--- src/rtl/block_distribution_ctrl_if.sv ---
// Upstream block handshake plus lane-memory write port of the block distributor.
// master = upstream/driver side, slave = distributor side.
interface block_distribution_ctrl_if #(
  parameter int LEN_CODED_BLOCK = 66,
  parameter int N_LANES         = 20
);
  localparam int ADDR_W = $clog2(N_LANES);

  logic                       i_valid;
  logic [LEN_CODED_BLOCK-1:0] i_data;
  logic                       i_flush;
  logic                       o_ready;
  logic [LEN_CODED_BLOCK-1:0] o_data;
  logic [ADDR_W-1:0]          o_addr;
  logic                       o_enable;
  logic                       o_am_insert;
  logic                       o_round_done;

  modport master (
    output i_valid, i_data, i_flush,
    input  o_ready, o_data, o_addr, o_enable, o_am_insert, o_round_done
  );

  modport slave (
    input  i_valid, i_data, i_flush,
    output o_ready, o_data, o_addr, o_enable, o_am_insert, o_round_done
  );
endinterface

--- src/rtl/block_distribution_ctrl.sv ---
// Round-robin distributor of coded blocks over PCS lanes with periodic alignment-marker sweeps; 1-cycle write latency.
// Upstream is stalled only during the N_LANES-cycle AM sweep or while flushing.
module block_distribution_ctrl #(
  parameter int LEN_CODED_BLOCK = 66,
  parameter int N_LANES         = 20,
  parameter int AM_PERIOD       = 16383
) (
  input  logic                      i_clock,
  input  logic                      i_reset_n,
  block_distribution_ctrl_if.slave  bus
);

  localparam int ADDR_W = $clog2(N_LANES);
  localparam int RND_W  = (AM_PERIOD > 1) ? $clog2(AM_PERIOD) : 1;

  localparam logic [ADDR_W-1:0] LAST_LANE  = ADDR_W'(N_LANES - 1);
  localparam logic [RND_W-1:0]  LAST_ROUND = RND_W'(AM_PERIOD - 1);

  typedef enum logic {
    ST_DIST = 1'b0,
    ST_AM   = 1'b1
  } state_t;

  state_t                     state;
  logic [ADDR_W-1:0]          lane_cnt;
  logic [RND_W-1:0]           round_cnt;
  logic [LEN_CODED_BLOCK-1:0] data_q;
  logic [ADDR_W-1:0]          addr_q;
  logic                       enable_q;
  logic                       am_insert_q;
  logic                       round_done_q;

  logic                       last_lane;

  assign last_lane = (lane_cnt == LAST_LANE);

  // Ready must drop in the flush cycle itself so a coincident block is not consumed.
  assign bus.o_ready      = (state == ST_DIST) && !bus.i_flush;
  assign bus.o_data       = data_q;
  assign bus.o_addr       = addr_q;
  assign bus.o_enable     = enable_q;
  assign bus.o_am_insert  = am_insert_q;
  assign bus.o_round_done = round_done_q;

  always_ff @(posedge i_clock or negedge i_reset_n) begin
    if (!i_reset_n) begin
      state        <= ST_DIST;
      lane_cnt     <= '0;
      round_cnt    <= '0;
      data_q       <= '0;
      addr_q       <= '0;
      enable_q     <= 1'b0;
      am_insert_q  <= 1'b0;
      round_done_q <= 1'b0;
    end else if (bus.i_flush) begin
      // Restart; the write port data/address are left holding their last values.
      state        <= ST_DIST;
      lane_cnt     <= '0;
      round_cnt    <= '0;
      enable_q     <= 1'b0;
      am_insert_q  <= 1'b0;
      round_done_q <= 1'b0;
    end else begin
      case (state)
        ST_DIST: begin
          am_insert_q <= 1'b0;
          if (bus.i_valid) begin
            data_q       <= bus.i_data;
            addr_q       <= lane_cnt;
            enable_q     <= 1'b1;
            round_done_q <= last_lane;
            if (last_lane) begin
              lane_cnt <= '0;
              if (round_cnt == LAST_ROUND) begin
                round_cnt <= '0;
                state     <= ST_AM;
              end else begin
                round_cnt <= round_cnt + RND_W'(1);
              end
            end else begin
              lane_cnt <= lane_cnt + ADDR_W'(1);
            end
          end else begin
            enable_q     <= 1'b0;
            round_done_q <= 1'b0;
          end
        end

        ST_AM: begin
          // Marker slots carry zero payload; the round counter is left untouched.
          data_q       <= '0;
          addr_q       <= lane_cnt;
          enable_q     <= 1'b1;
          am_insert_q  <= 1'b1;
          round_done_q <= last_lane;
          if (last_lane) begin
            lane_cnt <= '0;
            state    <= ST_DIST;
          end else begin
            lane_cnt <= lane_cnt + ADDR_W'(1);
          end
        end

        default: begin
          state    <= ST_DIST;
          lane_cnt <= '0;
          enable_q <= 1'b0;
        end
      endcase
    end
  end

endmodule

--- src/flat_wrapper.sv ---
// flat-port wrapper written by rule: the top's interface ports become plain ports
module block_distribution_ctrl_flat 
#(
  parameter int LEN_CODED_BLOCK = 66,
  parameter int N_LANES         = 20,
  parameter int AM_PERIOD       = 16383
)
  (i_clock, i_reset_n, bus_i_valid, bus_i_data, bus_i_flush, bus_o_ready, bus_o_data, bus_o_addr, bus_o_enable, bus_o_am_insert, bus_o_round_done);
  block_distribution_ctrl_if #(.LEN_CODED_BLOCK(LEN_CODED_BLOCK), .N_LANES(N_LANES)) bus_i ();
  input  logic i_clock;
  input  logic i_reset_n;
  input wire logic [$bits(bus_i.i_valid)-1:0] bus_i_valid;
  input wire logic [$bits(bus_i.i_data)-1:0] bus_i_data;
  input wire logic [$bits(bus_i.i_flush)-1:0] bus_i_flush;
  output wire logic [$bits(bus_i.o_ready)-1:0] bus_o_ready;
  output wire logic [$bits(bus_i.o_data)-1:0] bus_o_data;
  output wire logic [$bits(bus_i.o_addr)-1:0] bus_o_addr;
  output wire logic [$bits(bus_i.o_enable)-1:0] bus_o_enable;
  output wire logic [$bits(bus_i.o_am_insert)-1:0] bus_o_am_insert;
  output wire logic [$bits(bus_i.o_round_done)-1:0] bus_o_round_done;
  assign bus_i.i_valid = bus_i_valid;
  assign bus_i.i_data = bus_i_data;
  assign bus_i.i_flush = bus_i_flush;
  assign bus_o_ready = bus_i.o_ready;
  assign bus_o_data = bus_i.o_data;
  assign bus_o_addr = bus_i.o_addr;
  assign bus_o_enable = bus_i.o_enable;
  assign bus_o_am_insert = bus_i.o_am_insert;
  assign bus_o_round_done = bus_i.o_round_done;
  block_distribution_ctrl #(.LEN_CODED_BLOCK(LEN_CODED_BLOCK), .N_LANES(N_LANES), .AM_PERIOD(AM_PERIOD)) u_core (.i_clock(i_clock), .i_reset_n(i_reset_n), .bus(bus_i));
endmodule
--- config.mk ---
export PLATFORM = ihp-sg13g2
export DESIGN_NAME = block_distribution_ctrl_flat
export DESIGN_NICKNAME = d
export VERILOG_FILES = /design/src/rtl/block_distribution_ctrl_if.sv /design/src/rtl/block_distribution_ctrl.sv /design/src/flat_wrapper.sv
export SDC_FILE = /design/constraint.sdc
export NUM_CORES = 1
export LEC_CHECK = 0
export ABC_AREA = 1
export BUFFER_PORTS_ARGS = -buffer_cell sg13g2_buf_4
export CORE_MARGIN = 20
export CORE_UTILIZATION = 55
export DETAILED_ROUTE_END_ITERATION = 8
export GPL_TIMING_DRIVEN = 1
export PLACE_DENSITY = 0.95
export SYNTH_ARGS = -nofsm -noshare
export SYNTH_HDL_FRONTEND = slang
export SYNTH_SLANG_ARGS = --single-unit
--- constraint.sdc ---
create_clock -name i_clock -period 2.35 [get_ports i_clock]
set_clock_uncertainty 0.05 [all_clocks]
set_input_delay 0.1175 -clock i_clock [delete_from_list [all_inputs] [get_ports i_clock]]
set_output_delay 0.1175 -clock i_clock [all_outputs]
set_load 0.01 [all_outputs]
# Word-level counts from Yosys, hierarchy flattened

Index checks and enable logic that the tools add are counted.

Register bits: 94
Bits of input ports: 70
Output and inout port bits: 75

$add $sub $neg: 2
Equality and inequality tests: 5
Mux-type cells: 27
Bitwise logic cells: 2
Reductions and logical operators: 6

Operators by type and width:

| kind                                                             | count |
|---|---|
| 66-bit case mux with 2 select lines                              | 1 |
| 14-bit two-way mux                                               | 5 |
| 66-bit two-way mux                                               | 1 |
| 5-bit two-way mux                                                | 4 |
| 5-bit case mux with 2 select lines                               | 2 |
| 14-bit by 1-bit adder with 14-bit output (second input constant) | 1 |
| 14-bit == test (second input constant)                           | 1 |
| 1-bit two-way mux                                                | 10 |
| 1-bit case mux with 2 select lines                               | 4 |
| 5-bit by 1-bit adder with 5-bit output (second input constant)   | 1 |
| 5-bit == test (second input constant)                            | 1 |
| 2-bit inequality test (second input constant)                    | 2 |
| 2-bit nonzero test                                               | 2 |
| 3-bit inequality test (second input constant)                    | 1 |
| 3-bit AND reduction                                              | 1 |
| 1-bit NOT                                                        | 2 |
| 2-bit AND reduction                                              | 1 |
| 1-bit logical AND                                                | 1 |
| 1-bit logical NOT                                                | 1 |

# Depth between registers and ports, before layout

Gate-level depths: netlist of run 1.

Word-level depth: 6
Depth in mapped cells: 9
Mapped depth without buffers: 8

# Least setup slack after synthesis of run 1

Ideal clock, no wire load.

Path kind: reg2reg
From: reg u_core.round_cnt[1]
To: reg u_core.round_cnt[13]
Library setup time: 0.121 ns
Arrival: 0.773 ns
Required time: 2.179 ns
Path slack: 1.406 ns
Cell stages (with the launch flop): 8
Clock period less this slack: 0.944 ns
Path through: dfrbpq_1 > nand2_2 > nor2_2 > nor2b_2 > nand4_1 > nand2_1 > nand2_1 > nor2b_1

Cells in the longest elaborated chain, start to end: 6

Ends and longest elaborated chain:

| what                                                                       | line                                                         | text |
|---|---|---|
| start, declared                                                            | block_distribution_ctrl.sv:26                                | `logic [RND_W-1:0] round_cnt;` |
| start signal, assigned                                                     | block_distribution_ctrl.sv:78                                | `round_cnt <= round_cnt + RND_W'(1);` |
| 14-bit by 1-bit adder with 14-bit output or 14-bit == test (tied branches) | block_distribution_ctrl.sv:78, block_distribution_ctrl.sv:74 |  |
| 14-bit two-way mux *                                                       | block_distribution_ctrl.sv:74                                | `if (round_cnt == LAST_ROUND) begin` |
| 14-bit two-way mux *                                                       | block_distribution_ctrl.sv:72                                | `if (last_lane) begin` |
| 14-bit two-way mux *                                                       | block_distribution_ctrl.sv:67                                | `if (bus.i_valid) begin` |
| 14-bit two-way mux *                                                       | block_distribution_ctrl.sv:64                                | `case (state)` |
| 14-bit two-way mux *                                                       | block_distribution_ctrl.sv:55                                | `end else if (bus.i_flush) begin` |

Every way passes the cells marked *; elsewhere a longest branch is shown, timed or not. The select of a mux whose other input is x is not followed.
A chain may end at the register's enable or synchronous reset.

# Worst setup path after layout of run 1

From: reg u_core.state
To: reg u_core.data_q[13] (netlist: u_core.bus.o_data[13])

Cells in the longest elaborated chain, start to end: 3

Ends and longest elaborated chain:

| what                                   | line                          | text |
|---|---|---|
| start, declared                        | block_distribution_ctrl.sv:24 | `state_t state;` |
| start signal, assigned                 | block_distribution_ctrl.sv:47 | `state <= ST_DIST;` |
| start signal, assigned                 | block_distribution_ctrl.sv:57 | `state <= ST_DIST;` |
| start signal, assigned                 | block_distribution_ctrl.sv:76 | `state <= ST_AM;` |
| 1-bit NOT                              | block_distribution_ctrl.sv:64 |  |
| 2-bit inequality test (no source line) | --                            |  |
| 2-bit AND reduction (no source line)   | --                            |  |
| end signal, assigned                   | block_distribution_ctrl.sv:68 | `data_q <= bus.i_data;` |
| end, declared                          | block_distribution_ctrl.sv:27 | `logic [LEN_CODED_BLOCK-1:0] data_q;` |

Several ways; a longest one is shown, not always the timed one.

==> summary.txt, run 1 <==
Outcome
  – Status: finished with violations
  – Violated checks: fanout limit

Route
  – Total length of routed wires: 26140 um
  – Number of vias per cell: 6.776
  – Starting DRT DRC Count: 467
  – WL/cell: 37.94 um
  – First-pass iteration count of the detailed router: 4
  – Count of nets left with antenna violations after detail routing: 0
  – Via count of the routed design: 4669
  – Post-route DRC: 0

Setup path
  – FF-to-FF End: u_core.bus.o_data[13]
  – CP Data Arrival Time: around 1.7 ns
  – Critical path class: flop to flop
  – Sort of element at the start of the critical path: flop
  – Required time at the worst-slack endpoint: 2.49 ns
  – Worst Path Max Fanout: 8
  – Worst Setup End Kind: flop
  – FF-to-FF path depth: 8
  – Register-to-Register Setup Slack: between 0.7 and 0.8 ns
  – Startpoint of the most critical register-to-register path: u_core.state

STA
  – Fmax: approximately 620 MHz
  – Max-fanout violation count: 1
  – Hold slack: about 0.065 ns
  – Final hold viol count: 0
  – Number of setup violations in the final report: 0
  – Minimum setup slack in the final design: 0.7485 ns
  – Final period utilization: 68.15%
  – RSZ-0062 raised after global routing: no
  – Slew at the pin closest to its max-slew limit: roughly 0.28 ns
  – Final total negative setup slack: 0 ns
  – Final count of pins violating max slew: 0
  – Post-layout min period: 1.602 ns
  – Relative max-transition margin: 88.99%

Global route
  – Wire length of the first global-routing pass: roughly 37000 um
  – Total global-route track usage: ~15%
  – GR Overflow Total: 0
  – Antenna violations before repair: 0
  – Maximum number of pins on one net before global-route repair: 17
  – Via count of the first global-routing pass: 4458

Yosys
  – Ranking of synthesized cells by area: sg13g2_dfrbpq_1, sg13g2_o21ai_1, sg13g2_nand2_1
  – Avg Synthesized Cell Area: 16.91 um2
  – Register area share after synthesis: 62.33%
  – Main combinational cell family by area after synthesis: simple AND/OR/NAND/NOR gates
  – Simple-gate area share of the yosys netlist: 17.07%
  – Synthesized Nets: 507
  – Most used flip-flop cell after synthesis: sg13g2_dfrbpq_1
  – Post-Syn Instances: around 440
  – Synthesized-area fraction occupied by ao, oa, aoi and oai cells: 10.44%
  – Number of library cell types mapped by synthesis: 27
  – Post-synth design cell area: 7388 um2
  – Xor and xnor area share after synthesis: 0.5894%
  – Multiplexer area fraction after synthesis: 0.4912%
  – FF+latch count, synth: between 90 and 100
  – Fraction of post-synthesis cell area in the top cell type by area: between 60% and 70%
  – Ys Warns: 1
  – Top cell type by total area after synthesis: sg13g2_dfrbpq_1

Hold path
  – Class of the most critical hold timing path: input port to flop
  – Endpoint of the worst hold-timing path: u_core.bus.o_enable
  – Launch instance of the worst min-delay path: bus_i_valid
  – Number of instances on the worst hold path: 3

Run
  – Max Cap Violations: 0

Floorplan
  – Chip Width: 155.9 um
  – Number of placement rows: 29
  – Tap cell count: 0
  – I/O pins: 145
  – Starting density of the core: 58.26%
  – Die Ht: 155.9 um
  – Floorplan die area: 24300 um2
  – Placeable core region: between 10000 and 15000 um2

Place
  – Number of placed instances with taps included: 602
  – Total cell area at the placement stage: 9562 um2
  – Setup WS pre-CTS: 1.037 ns
  – Count of input and output buffers: 144
  – Gp weighted congestion: 0.5403
  – Post-DP HPWL: between 10000 and 15000 um

Final layout
  – Antenna diodes: 0
  – Fraction of final layout cells sized beyond drive strength 1: about 28%
  – Cell area after layout: 11080 um2
  – Core Util, Final: between 80% and 90%
  – Final net count: 759
  – Area added between synthesis and finish: 49.90%
  – Number of standard cells in the final layout excluding fillers: 689

Clock network
  – H-tree depth: 4
  – Setup repair bufs after CTS: 0
  – Number of clock buffers inserted by TritonCTS: 17
  – Clock-pin slew of the registers on the worst-case setup and hold paths: 0.04 ns
  – CTS tree: built
  – Total clock sinks: 94
  – Max clock buf depth: 2
  – Clock Tree Root: sg13g2_buf_4
  – Clock network latency to the later pin of the worst-skew pair: about 0.34 ns

Pwr
  – Power density cells: 361.4 nW/um2
  – Static leakage: 240.7 nW
  – IR Drop Worst-Case VDD: about 6000 uV
  – Total power: 4.003 mW
==> cell usage in the layout (no fill, tap or decap), drive strengths merged <==
cell / count
and2: 2
dlygate4sd3: 68
nand3: 6
a21o: 1
mux2: 2
dfrbpq: 94
nor3: 15
nand2b: 2
and3: 1
xnor2: 3
inv: 90
nand2: 91
nor2b: 2
buf: 198
nand4: 3
o21ai: 73
a21oi: 10
nor2: 28
==> registers in the layout (all words and copies together), names as in the netlist <==
register,flops
u_core.bus.o_data,66
u_core.round_cnt,14
u_core.bus.o_addr,5
u_core.lane_cnt,5
u_core.bus.o_am_insert,1
u_core.bus.o_enable,1
u_core.bus.o_round_done,1
u_core.state,1
==> worst max-delay path, stage by stage (launching register included) <==
cell             delay, ns
sg13g2_dfrbpq_1       0.22
sg13g2_inv_1          0.10
sg13g2_a21oi_2        0.16
sg13g2_inv_2          0.12
sg13g2_buf_2          0.16
sg13g2_buf_1          0.20
sg13g2_buf_1          0.21
sg13g2_nand2_1        0.12
sg13g2_o21ai_1        0.10
==> repair_timing <==
item,in CTS,in global routing
hold buffers,68,0
endpoints found under the hold margin,73,0
gates resized for setup,0,0
==> per-layer routing <==
layer / wire length (um) / vias to the layer above / part of all wire, % / global-route usage (%)
Metal1: - / 1928 / - / -
Metal2: 12830 / 2275 / 49 / 39.30
Metal3: 9344 / 450 / 36 / 17.64
Metal4: 3795 / 16 / 15 / 4.392
Metal5: 169 / - / 0.65 / 0.2508
==> synth_stat cells, types with 2 or more instances <==
| cell | n |
|---|---|
| sg13g2_buf_1 | 8 |
| sg13g2_inv_1 | 85 |
| sg13g2_nor2_2 | 10 |
| sg13g2_nand2_1 | 84 |
| sg13g2_buf_4 | 5 |
| sg13g2_nand3_1 | 6 |
| sg13g2_buf_8 | 2 |
| sg13g2_nand2_2 | 7 |
| sg13g2_nor2_1 | 18 |
| sg13g2_nor3_2 | 5 |
| sg13g2_nor3_1 | 10 |
| sg13g2_dfrbpq_1 | 94 |
| sg13g2_o21ai_1 | 73 |
| sg13g2_and2_1 | 2 |
| sg13g2_a21oi_1 | 9 |
| sg13g2_mux2_1 | 2 |
| sg13g2_xnor2_1 | 3 |
| sg13g2_inv_2 | 3 |
| sg13g2_nand4_1 | 3 |
==> layout make-up <==
type,instances,area [um2]
clock buffers,17,391.9
inverters,88,484.4
clock inverters,2,10.89
repair buffers,249,3471
flip-flops and latches,94,4605
fillers,276,1606
multi-input cells,239,2112
==> report_power, final <==
group | switching, mW | internal, mW
Combinational | 0.288 | 0.313
Clock | 0.441 | 0.517
Sequential | 0.0892 | 2.35
Total | 0.819 | 3.18
==> kinds of logic after synthesis <==
logic type	Yosys count
xor gates and xnor gates	3
buffers and inverters	104
and+or+nand+nor	150
AOI/OAI and AO/OA	84
DFF	94
muxes	2
==> worst max-delay path by stage <==
stage,start,end,slack (ns),cells after the start
after floorplan,u_core.round_cnt[1],u_core.round_cnt[13],1.41,7
after global placement,bus_i_valid,u_core.bus.o_data[14],1.12,9
after detailed placement,bus_i_valid,u_core.bus.o_data[57],1.04,9
after CTS,u_core.state,u_core.bus.o_data[13],0.96,8
after global routing,u_core.state,u_core.bus.o_data[13],0.66,8
final,u_core.state,u_core.bus.o_data[13],0.75,8
Note: power is estimated with default switching activity, not from simulation.
==> inputs of run 2 (changes only) <==
--- a/config.mk
+++ b/config.mk
@@ -5,13 +5,13 @@
 export SDC_FILE = /design/constraint.sdc
 export NUM_CORES = 1
 export LEC_CHECK = 0
-export ABC_AREA = 1
+export ABC_AREA = 0
 export BUFFER_PORTS_ARGS = -buffer_cell sg13g2_buf_4
 export CORE_MARGIN = 20
-export CORE_UTILIZATION = 55
+export CORE_UTILIZATION = 51
 export DETAILED_ROUTE_END_ITERATION = 8
 export GPL_TIMING_DRIVEN = 1
-export PLACE_DENSITY = 0.95
+export PLACE_DENSITY = 0.94
 export SYNTH_ARGS = -nofsm -noshare
 export SYNTH_HDL_FRONTEND = slang
 export SYNTH_SLANG_ARGS = --single-unit
==> constraint.sdc (replaced) <==
create_clock -name i_clock -period 1.6 [get_ports i_clock]
set_clock_uncertainty 0.05 [all_clocks]
set_input_delay 0.08 -clock i_clock [delete_from_list [all_inputs] [get_ports i_clock]]
set_output_delay 0.08 -clock i_clock [all_outputs]
set_load 0.01 [all_outputs]
==> run 2 against run 1 <==
The flow still finishes with violations (fanout limit). Combinational power is 28% higher. Synthesized cell count decreased by 15%. Total power up 40%. Critical endpoint is now u_core.round_cnt[10]. Sequential share of layout area rose by 0.59 points. Synthesized area shrank 3.7%. Clock power grew 36%. Critical path depth shrank 2. Maximum frequency rose by 11%. Flip-flop and latch count stayed put. Count of clock-buffer cells in the layout stayed put. Via count down 20%. Register-to-register slack got worse by 0.60 ns.
==> summary.txt, run 2 <==
Pwr
  – IR Drop Worst-Case VDD: 6608 uV
  – Static leakage: ~270 nW
  – Power density cells: between 500 and 600 nW/um2

Final layout
  – Commonest cells after routing, fill and taps aside: sg13g2_buf_4, sg13g2_dfrbpq_1, sg13g2_inv_1, sg13g2_dlygate4sd3_1, sg13g2_a22oi_1
  – Fraction of final layout cells sized beyond drive strength 1: 27.46%
  – Most frequent standard cell in the layout excluding fill and tap cells: sg13g2_buf_4
  – Max FFs per register: 66
  – Cell area after layout: 10920 um2
  – Final net count: 700
  – Antenna diodes: 0
  – Area added between synthesis and finish: 53.40%
  – Number of standard cells in the final layout excluding fillers: 630

Global route
  – GR Overflow Total: 0
  – Total global-route track usage: about a tenth
  – Antenna violations before repair: 0
  – Maximum number of pins on one net before global-route repair: 17
  – Via count of the first global-routing pass: 3784
  – Wire length of the first global-routing pass: 27850 um

Route
  – Number of vias per cell: 5.960
  – First-pass iteration count of the detailed router: 6
  – Post-route DRC: 0
  – Count of nets left with antenna violations after detail routing: 0
  – Total length of routed wires: around 18000 um
  – Via count of the routed design: 3755
  – Starting DRT DRC Count: 210
  – WL/cell: 29.34 um

Hold path
  – Class of the most critical hold timing path: input port to flop
  – Number of instances on the worst hold path: 3

Clock network
  – Total clock sinks: 94
  – Number of clock buffers inserted by TritonCTS: 17
  – # resized after CTS: 0
  – Clock network latency to the later pin of the worst-skew pair: 0.33 ns
  – Setup repair bufs after CTS: 0
  – Clock Tree Root: sg13g2_buf_4
  – Max clock buf depth: 2
  – CTS tree: built
  – Clock-pin slew of the registers on the worst-case setup and hold paths: 0.04 ns
  – H-tree depth: 4

Yosys
  – Ys Warns: 1
  – Avg Synthesized Cell Area: 19.13 um2
  – Leading cell type by number of instances after synthesis: sg13g2_dfrbpq_1
  – Top post-synthesis cells by count: sg13g2_dfrbpq_1, sg13g2_inv_1, sg13g2_a22oi_1
  – Register area share after synthesis: 64.72%
  – Most used flip-flop cell after synthesis: sg13g2_dfrbpq_1
  – FF+latch count, synth: 94
  – Ranking of synthesized cells by area: sg13g2_dfrbpq_1, sg13g2_a22oi_1, sg13g2_inv_1
  – Top cell type by total area after synthesis: sg13g2_dfrbpq_1
  – Number of library cell types mapped by synthesis: 31
  – Post-Syn Instances: 372
  – Post-synth design cell area: around 7100 um2
  – Fraction of post-synthesis cell area in the top cell type by area: approximately two thirds
  – Synthesized Nets: about 440

STA
  – Number of setup violations in the final report: 0
  – RSZ-0062 raised after global routing: no
  – Slew at the pin closest to its max-slew limit: 0.3042 ns
  – Fmax: 691.1 MHz
  – Final hold viol count: 0
  – Final period utilization: 90.44%
  – Final count of pins violating max slew: 0
  – Relative max-transition margin: between 80 and 90%
  – Final total negative setup slack: 0 ns
  – Post-layout min period: 1.447 ns
  – Max-fanout violation count: 1

Outcome
  – Violated checks: fanout limit
  – Status: finished with violations

Setup path
  – Worst Path Max Fanout: 8
  – FF-to-FF path depth: 6
  – Sort of element at the start of the critical path: flop
  – Required time at the worst-slack endpoint: 1.76 ns
  – Worst Setup End Kind: flop
  – CP Data Arrival Time: about 1.6 ns
  – Critical path class: flop to flop

Floorplan
  – Floorplan die area: 25010 um2
  – Die Ht: 158.1 um
  – Starting density of the core: 53.37%
  – Chip Width: about 160 um
  – Tap cell count: 0
  – Placeable core region: 13340 um2
  – Number of placement rows: 30
  – I/O pins: between 100 and 150

Place
  – Total cell area at the placement stage: 9373 um2
  – Count of input and output buffers: 144
  – Number of placed instances with taps included: around 540
  – Post-DP HPWL: 13350 um
  – Gp weighted congestion: 0.5863

Run
  – Max Cap Violations: 0
==> run 2: critical path: stages, from the launching register on <==
cell             delay [ns]
sg13g2_dfrbpq_1        0.24
sg13g2_nand4_1         0.25
sg13g2_nor4_2          0.25
sg13g2_buf_1           0.23
sg13g2_nor2_2          0.09
sg13g2_a21o_1          0.12
sg13g2_a21o_1          0.11
==> run 2: through the flow <==
step / utilization (%) / worst slack [ns] / power [mW] / hold slack (ns)
CTS: 81.88 / 0.1878 / 5.623 / 0.2309
finish: 81.88 / 0.1529 / 5.618 / 0.2395
global route: 81.88 / 0.08071 / 5.790 / 0.2230
global placement: 70.29 / 0.2671 / 4.183 / 0.1861
detailed placement: 70.29 / 0.1934 / 4.215 / 0.1901
floorplan: - / 0.4459 / 3.735 / 0.1270
==> run 2: per-layer routing <==
layer	wire, um	track usage, %	part of all wire, %
Metal5	0	0	0
Metal4	721	0.2412	3.9
Metal3	7082	13.64	38
Metal2	10680	28.42	58
==> run 2: path summary, 6_finish.rpt <==
kind                                       from                    end  slack [ns]
setup reg to reg            u_core.round_cnt[4]   u_core.round_cnt[10]        0.15
hold reg to reg            u_core.bus.o_addr[2]   u_core.bus.o_addr[2]        0.26
hold / removal                      bus_i_flush     u_core.lane_cnt[1]        0.24
min in group asynchronous             i_reset_n  u_core.bus.o_data[32]        0.30
setup / recovery            u_core.round_cnt[4]   u_core.round_cnt[10]        0.15
max in group asynchronous             i_reset_n   u_core.bus.o_data[1]        0.67
==> run 2: repair_timing <==
item,in CTS,in global routing
hold endpoints to repair,73,0
hold buffers,70,0
endpoints found under the setup margin,0,0
==> run 2: cell families (layout without fill, tap and decap cells) <==
logic type / count (synthesis) / after routing / share of synthesized area, %
and+or+nand+nor: 77 / 77 / 10.30
buffers and inverters: 94 / 352 / 8.542
AOI/OAI and AO/OA: 99 / 99 / 14.55
DFF: 94 / 94 / 64.72
xor gates and xnor gates: 3 / 3 / 0.6120
muxes: 5 / 5 / 1.275
==> run 2: power by group <==
group	switching (mW)	internal, mW	total, mW
registers	0.103	3.44	3.54
clock network	0.547	0.756	1.30
logic	0.310	0.464	0.773
==> run 2: area by class of cell <==
cell class	instances	area, um2
clock inverter	2	10.89
inverter	72	391.9
timing repair buffer	261	3614
sequential	94	4605
fill	432	2417
multi-input combinational	184	1905
clock buffer	17	391.9
==> inputs of run 3 (changes only) <==
--- a/config.mk
+++ b/config.mk
@@ -8,10 +8,10 @@
 export ABC_AREA = 0
 export BUFFER_PORTS_ARGS = -buffer_cell sg13g2_buf_4
 export CORE_MARGIN = 20
-export CORE_UTILIZATION = 51
+export CORE_UTILIZATION = 30
 export DETAILED_ROUTE_END_ITERATION = 8
 export GPL_TIMING_DRIVEN = 1
-export PLACE_DENSITY = 0.94
+export PLACE_DENSITY = 0.64
 export SYNTH_ARGS = -nofsm -noshare
 export SYNTH_HDL_FRONTEND = slang
 export SYNTH_SLANG_ARGS = --single-unit
==> run 3 against run 2 <==
The run still ends with fanout limit unresolved. Final cell count up 0.32%. Via count is 4.2% lower. Count of clock-buffer cells in the layout unchanged. Utilization decreased by 33 points. Critical endpoint is now u_core.bus.o_data[0]. Largest power group unchanged. Highest routed layer unchanged.
==> summary.txt, run 3 (synthesis gave the netlist of run 2 again) <==
Setup path
  – Critical path class: flop to flop
  – Worst Setup End Kind: flop
  – Maximum cell stage delay along the critical path: 0.21 ns
  – Combined buffer and inverter count along the critical path: 4
  – Largest delay share family, worst path: buffers and inverters
  – Sort of element at the start of the critical path: flop
  – Startpoint of the most critical register-to-register path: u_core.state
  – Register-to-Register Setup Slack: 0.23 ns
  – Required time at the worst-slack endpoint: 1.73 ns
  – FF-to-FF End: u_core.bus.o_data[0]
  – Worst Path Max Fanout: 8
  – FF-to-FF path depth: 7
  – Critical path, cell by cell: nor2_1 -> or2_1 -> buf_8 -> buf_2 -> buf_1 -> a22oi_1 -> inv_1
  – CP Data Arrival Time: 1.49 ns
  – Critical path depth in cells: 7
  – Crit path max-delay cell type: sg13g2_dfrbpq_1

Route
  – WL/cell: 28.42 um
  – Count of nets left with antenna violations after detail routing: 0
  – Number of vias per cell: between 5 and 6
  – Post-route DRC: 0
  – Via count of the routed design: around 3600
  – Total length of routed wires: 17960 um
  – First-pass iteration count of the detailed router: 4
  – Starting DRT DRC Count: 190

STA
  – Final count of pins violating max slew: 0
  – Final total negative setup slack: 0 ns
  – RSZ-0062 raised after global routing: no
  – Number of setup violations in the final report: 0
  – Final hold viol count: 0
  – Post-layout min period: 1.367 ns
  – Max-fanout violation count: 1
  – Relative max-transition margin: 86.62%
  – Fmax: 731.7 MHz
  – Slew at the pin closest to its max-slew limit: about 0.34 ns
  – Final period utilization: 85.42%
  – Hold slack: 0.01913 ns

Hold path
  – Number of instances on the worst hold path: 4
  – Launch instance of the worst min-delay path: bus_i_valid
  – Class of the most critical hold timing path: input port to flop
  – Endpoint of the worst hold-timing path: u_core.lane_cnt[0]

Floorplan
  – Die Ht: just under 200 um
  – Starting density of the core: 30.65%
  – I/O pins: 145
  – Number of placement rows: 40
  – Chip Width: 194.0 um
  – Floorplan die area: 37650 um2
  – Placeable core region: between 20000 and 25000 um2
  – Tap cell count: 0

Pwr
  – Power density cells: 574.2 nW/um2
  – Net switching fraction of the power: roughly 17%
  – Logic pwr share: 11.8%
  – Portion of total power attributed to sequential cells: around 54%
  – Int Power: 5.411 mW
  – Part of the power in the clock network: 33.8%
  – IR Drop Worst-Case VDD: 7970 uV
  – Static leakage: 856.5 nW
  – Switching power: roughly 1.1 mW

Clock network
  – Total clock sinks: between 90 and 100
  – Setup repair bufs after CTS: 0
  – H-tree depth: 4
  – Max clock buf depth: 2
  – Number of clock buffers inserted by TritonCTS: 17
  – Clock Tree Root: sg13g2_buf_8
  – Clock-pin slew of the registers on the worst-case setup and hold paths: 0.03 ns
  – CTS tree: built
  – Clock network latency to the later pin of the worst-skew pair: 0.30 ns

Final layout
  – Cell area after layout: approximately 11000 um2
  – Antenna diodes: 0
  – Most frequent standard cell in the layout excluding fill and tap cells: sg13g2_buf_4
  – Core Util, Final: roughly half
  – Fraction of final layout cells sized beyond drive strength 1: 28.48%
  – Number of standard cells in the final layout excluding fillers: 632
  – Max FFs per register: 66
  – Commonest cells after routing, fill and taps aside: sg13g2_buf_4, sg13g2_dfrbpq_1, sg13g2_inv_1, sg13g2_dlygate4sd3_1, sg13g2_a22oi_1
  – Area added between synthesis and finish: 59.24%
  – Final net count: 702

Global route
  – Antenna violations before repair: 0
  – Wire length of the first global-routing pass: 27680 um
  – Via count of the first global-routing pass: 3784
  – Total global-route track usage: 6.674%
  – Maximum number of pins on one net before global-route repair: 17
  – GR Overflow Total: 0

Place
  – Post-DP HPWL: 13240 um
  – Count of input and output buffers: roughly 140
  – Number of placed instances with taps included: 545
  – Gp weighted congestion: 0.5713
  – Total cell area at the placement stage: 9464 um2

Outcome
  – Violated checks: fanout limit
  – Status: finished with violations

Run
  – Max Cap Violations: 0
[run 3: changes by cell type in the layout (fill, tap and decap cells not counted)]
cell                  change
sg13g2_buf_16            +16
sg13g2_buf_8             -12
sg13g2_buf_1              -3
sg13g2_buf_2              +3
sg13g2_dlygate4sd3_1      -2
[run 3: through the flow]
stage          total power, mW  worst slack, ns
2_1_floorplan            3.735           0.4459
3_3_place_gp             4.211           0.3581
3_5_place_dp             4.224           0.2807
4_1_cts                  6.552           0.2537
5_1_grt                  6.728          0.09583
6_report                 6.508           0.2333
[run 3: area by class of cell]
cell class,count,area [um2]
multi-input combinational,184,1905
inverter,72,391.9
timing repair buffer,263,3672
clock buffer,17,749.3
sequential,94,4605
clock inverter,2,10.89
fill,1263,11890
[run 3: how the worst max path moves through the flow]
stage,from,endpoint
finish,u_core.state,u_core.bus.o_data[0]
global route,u_core.state,u_core.bus.o_data[0]
CTS,u_core.state,u_core.bus.o_data[0]
detailed placement,u_core.state,u_core.bus.o_data[0]
global placement,u_core.round_cnt[4],u_core.round_cnt[5]
floorplan,u_core.round_cnt[4],u_core.round_cnt[10]
[run 3: layer usage]
layer	up-vias	track usage [%]	routed length (um)
Metal3	57	9.933	7552
Metal1	1866	-	-
Metal2	1674	17.54	9967
Metal4	0	0.07182	441
Metal5	-	0	0
[run 3: worst register-to-register path: stages, from the launching register on]
cell and delay [ns]:
sg13g2_dfrbpq_1 0.21, sg13g2_nor2_1 0.14, sg13g2_or2_1 0.21, sg13g2_buf_8 0.14, sg13g2_buf_2 0.13, sg13g2_buf_1 0.19
sg13g2_a22oi_1 0.13, sg13g2_inv_1 0.05
[run 3: repair_timing]
action                                 in CTS  in global routing
endpoints found under the hold margin      72                  0
hold buffers                               68                  0
gates resized for setup                     0                  0
[run 3: power by group through the flow]
stage                     Combinational, mW  Clock (mW)  Sequential [mW]
after global placement                0.653           0             3.56
after floorplan                       0.156           0             3.58
after detailed placement              0.664           0             3.56
final                                 0.771        2.20             3.54
after CTS                             0.770        2.25             3.54
after global routing                  0.832        2.34             3.55
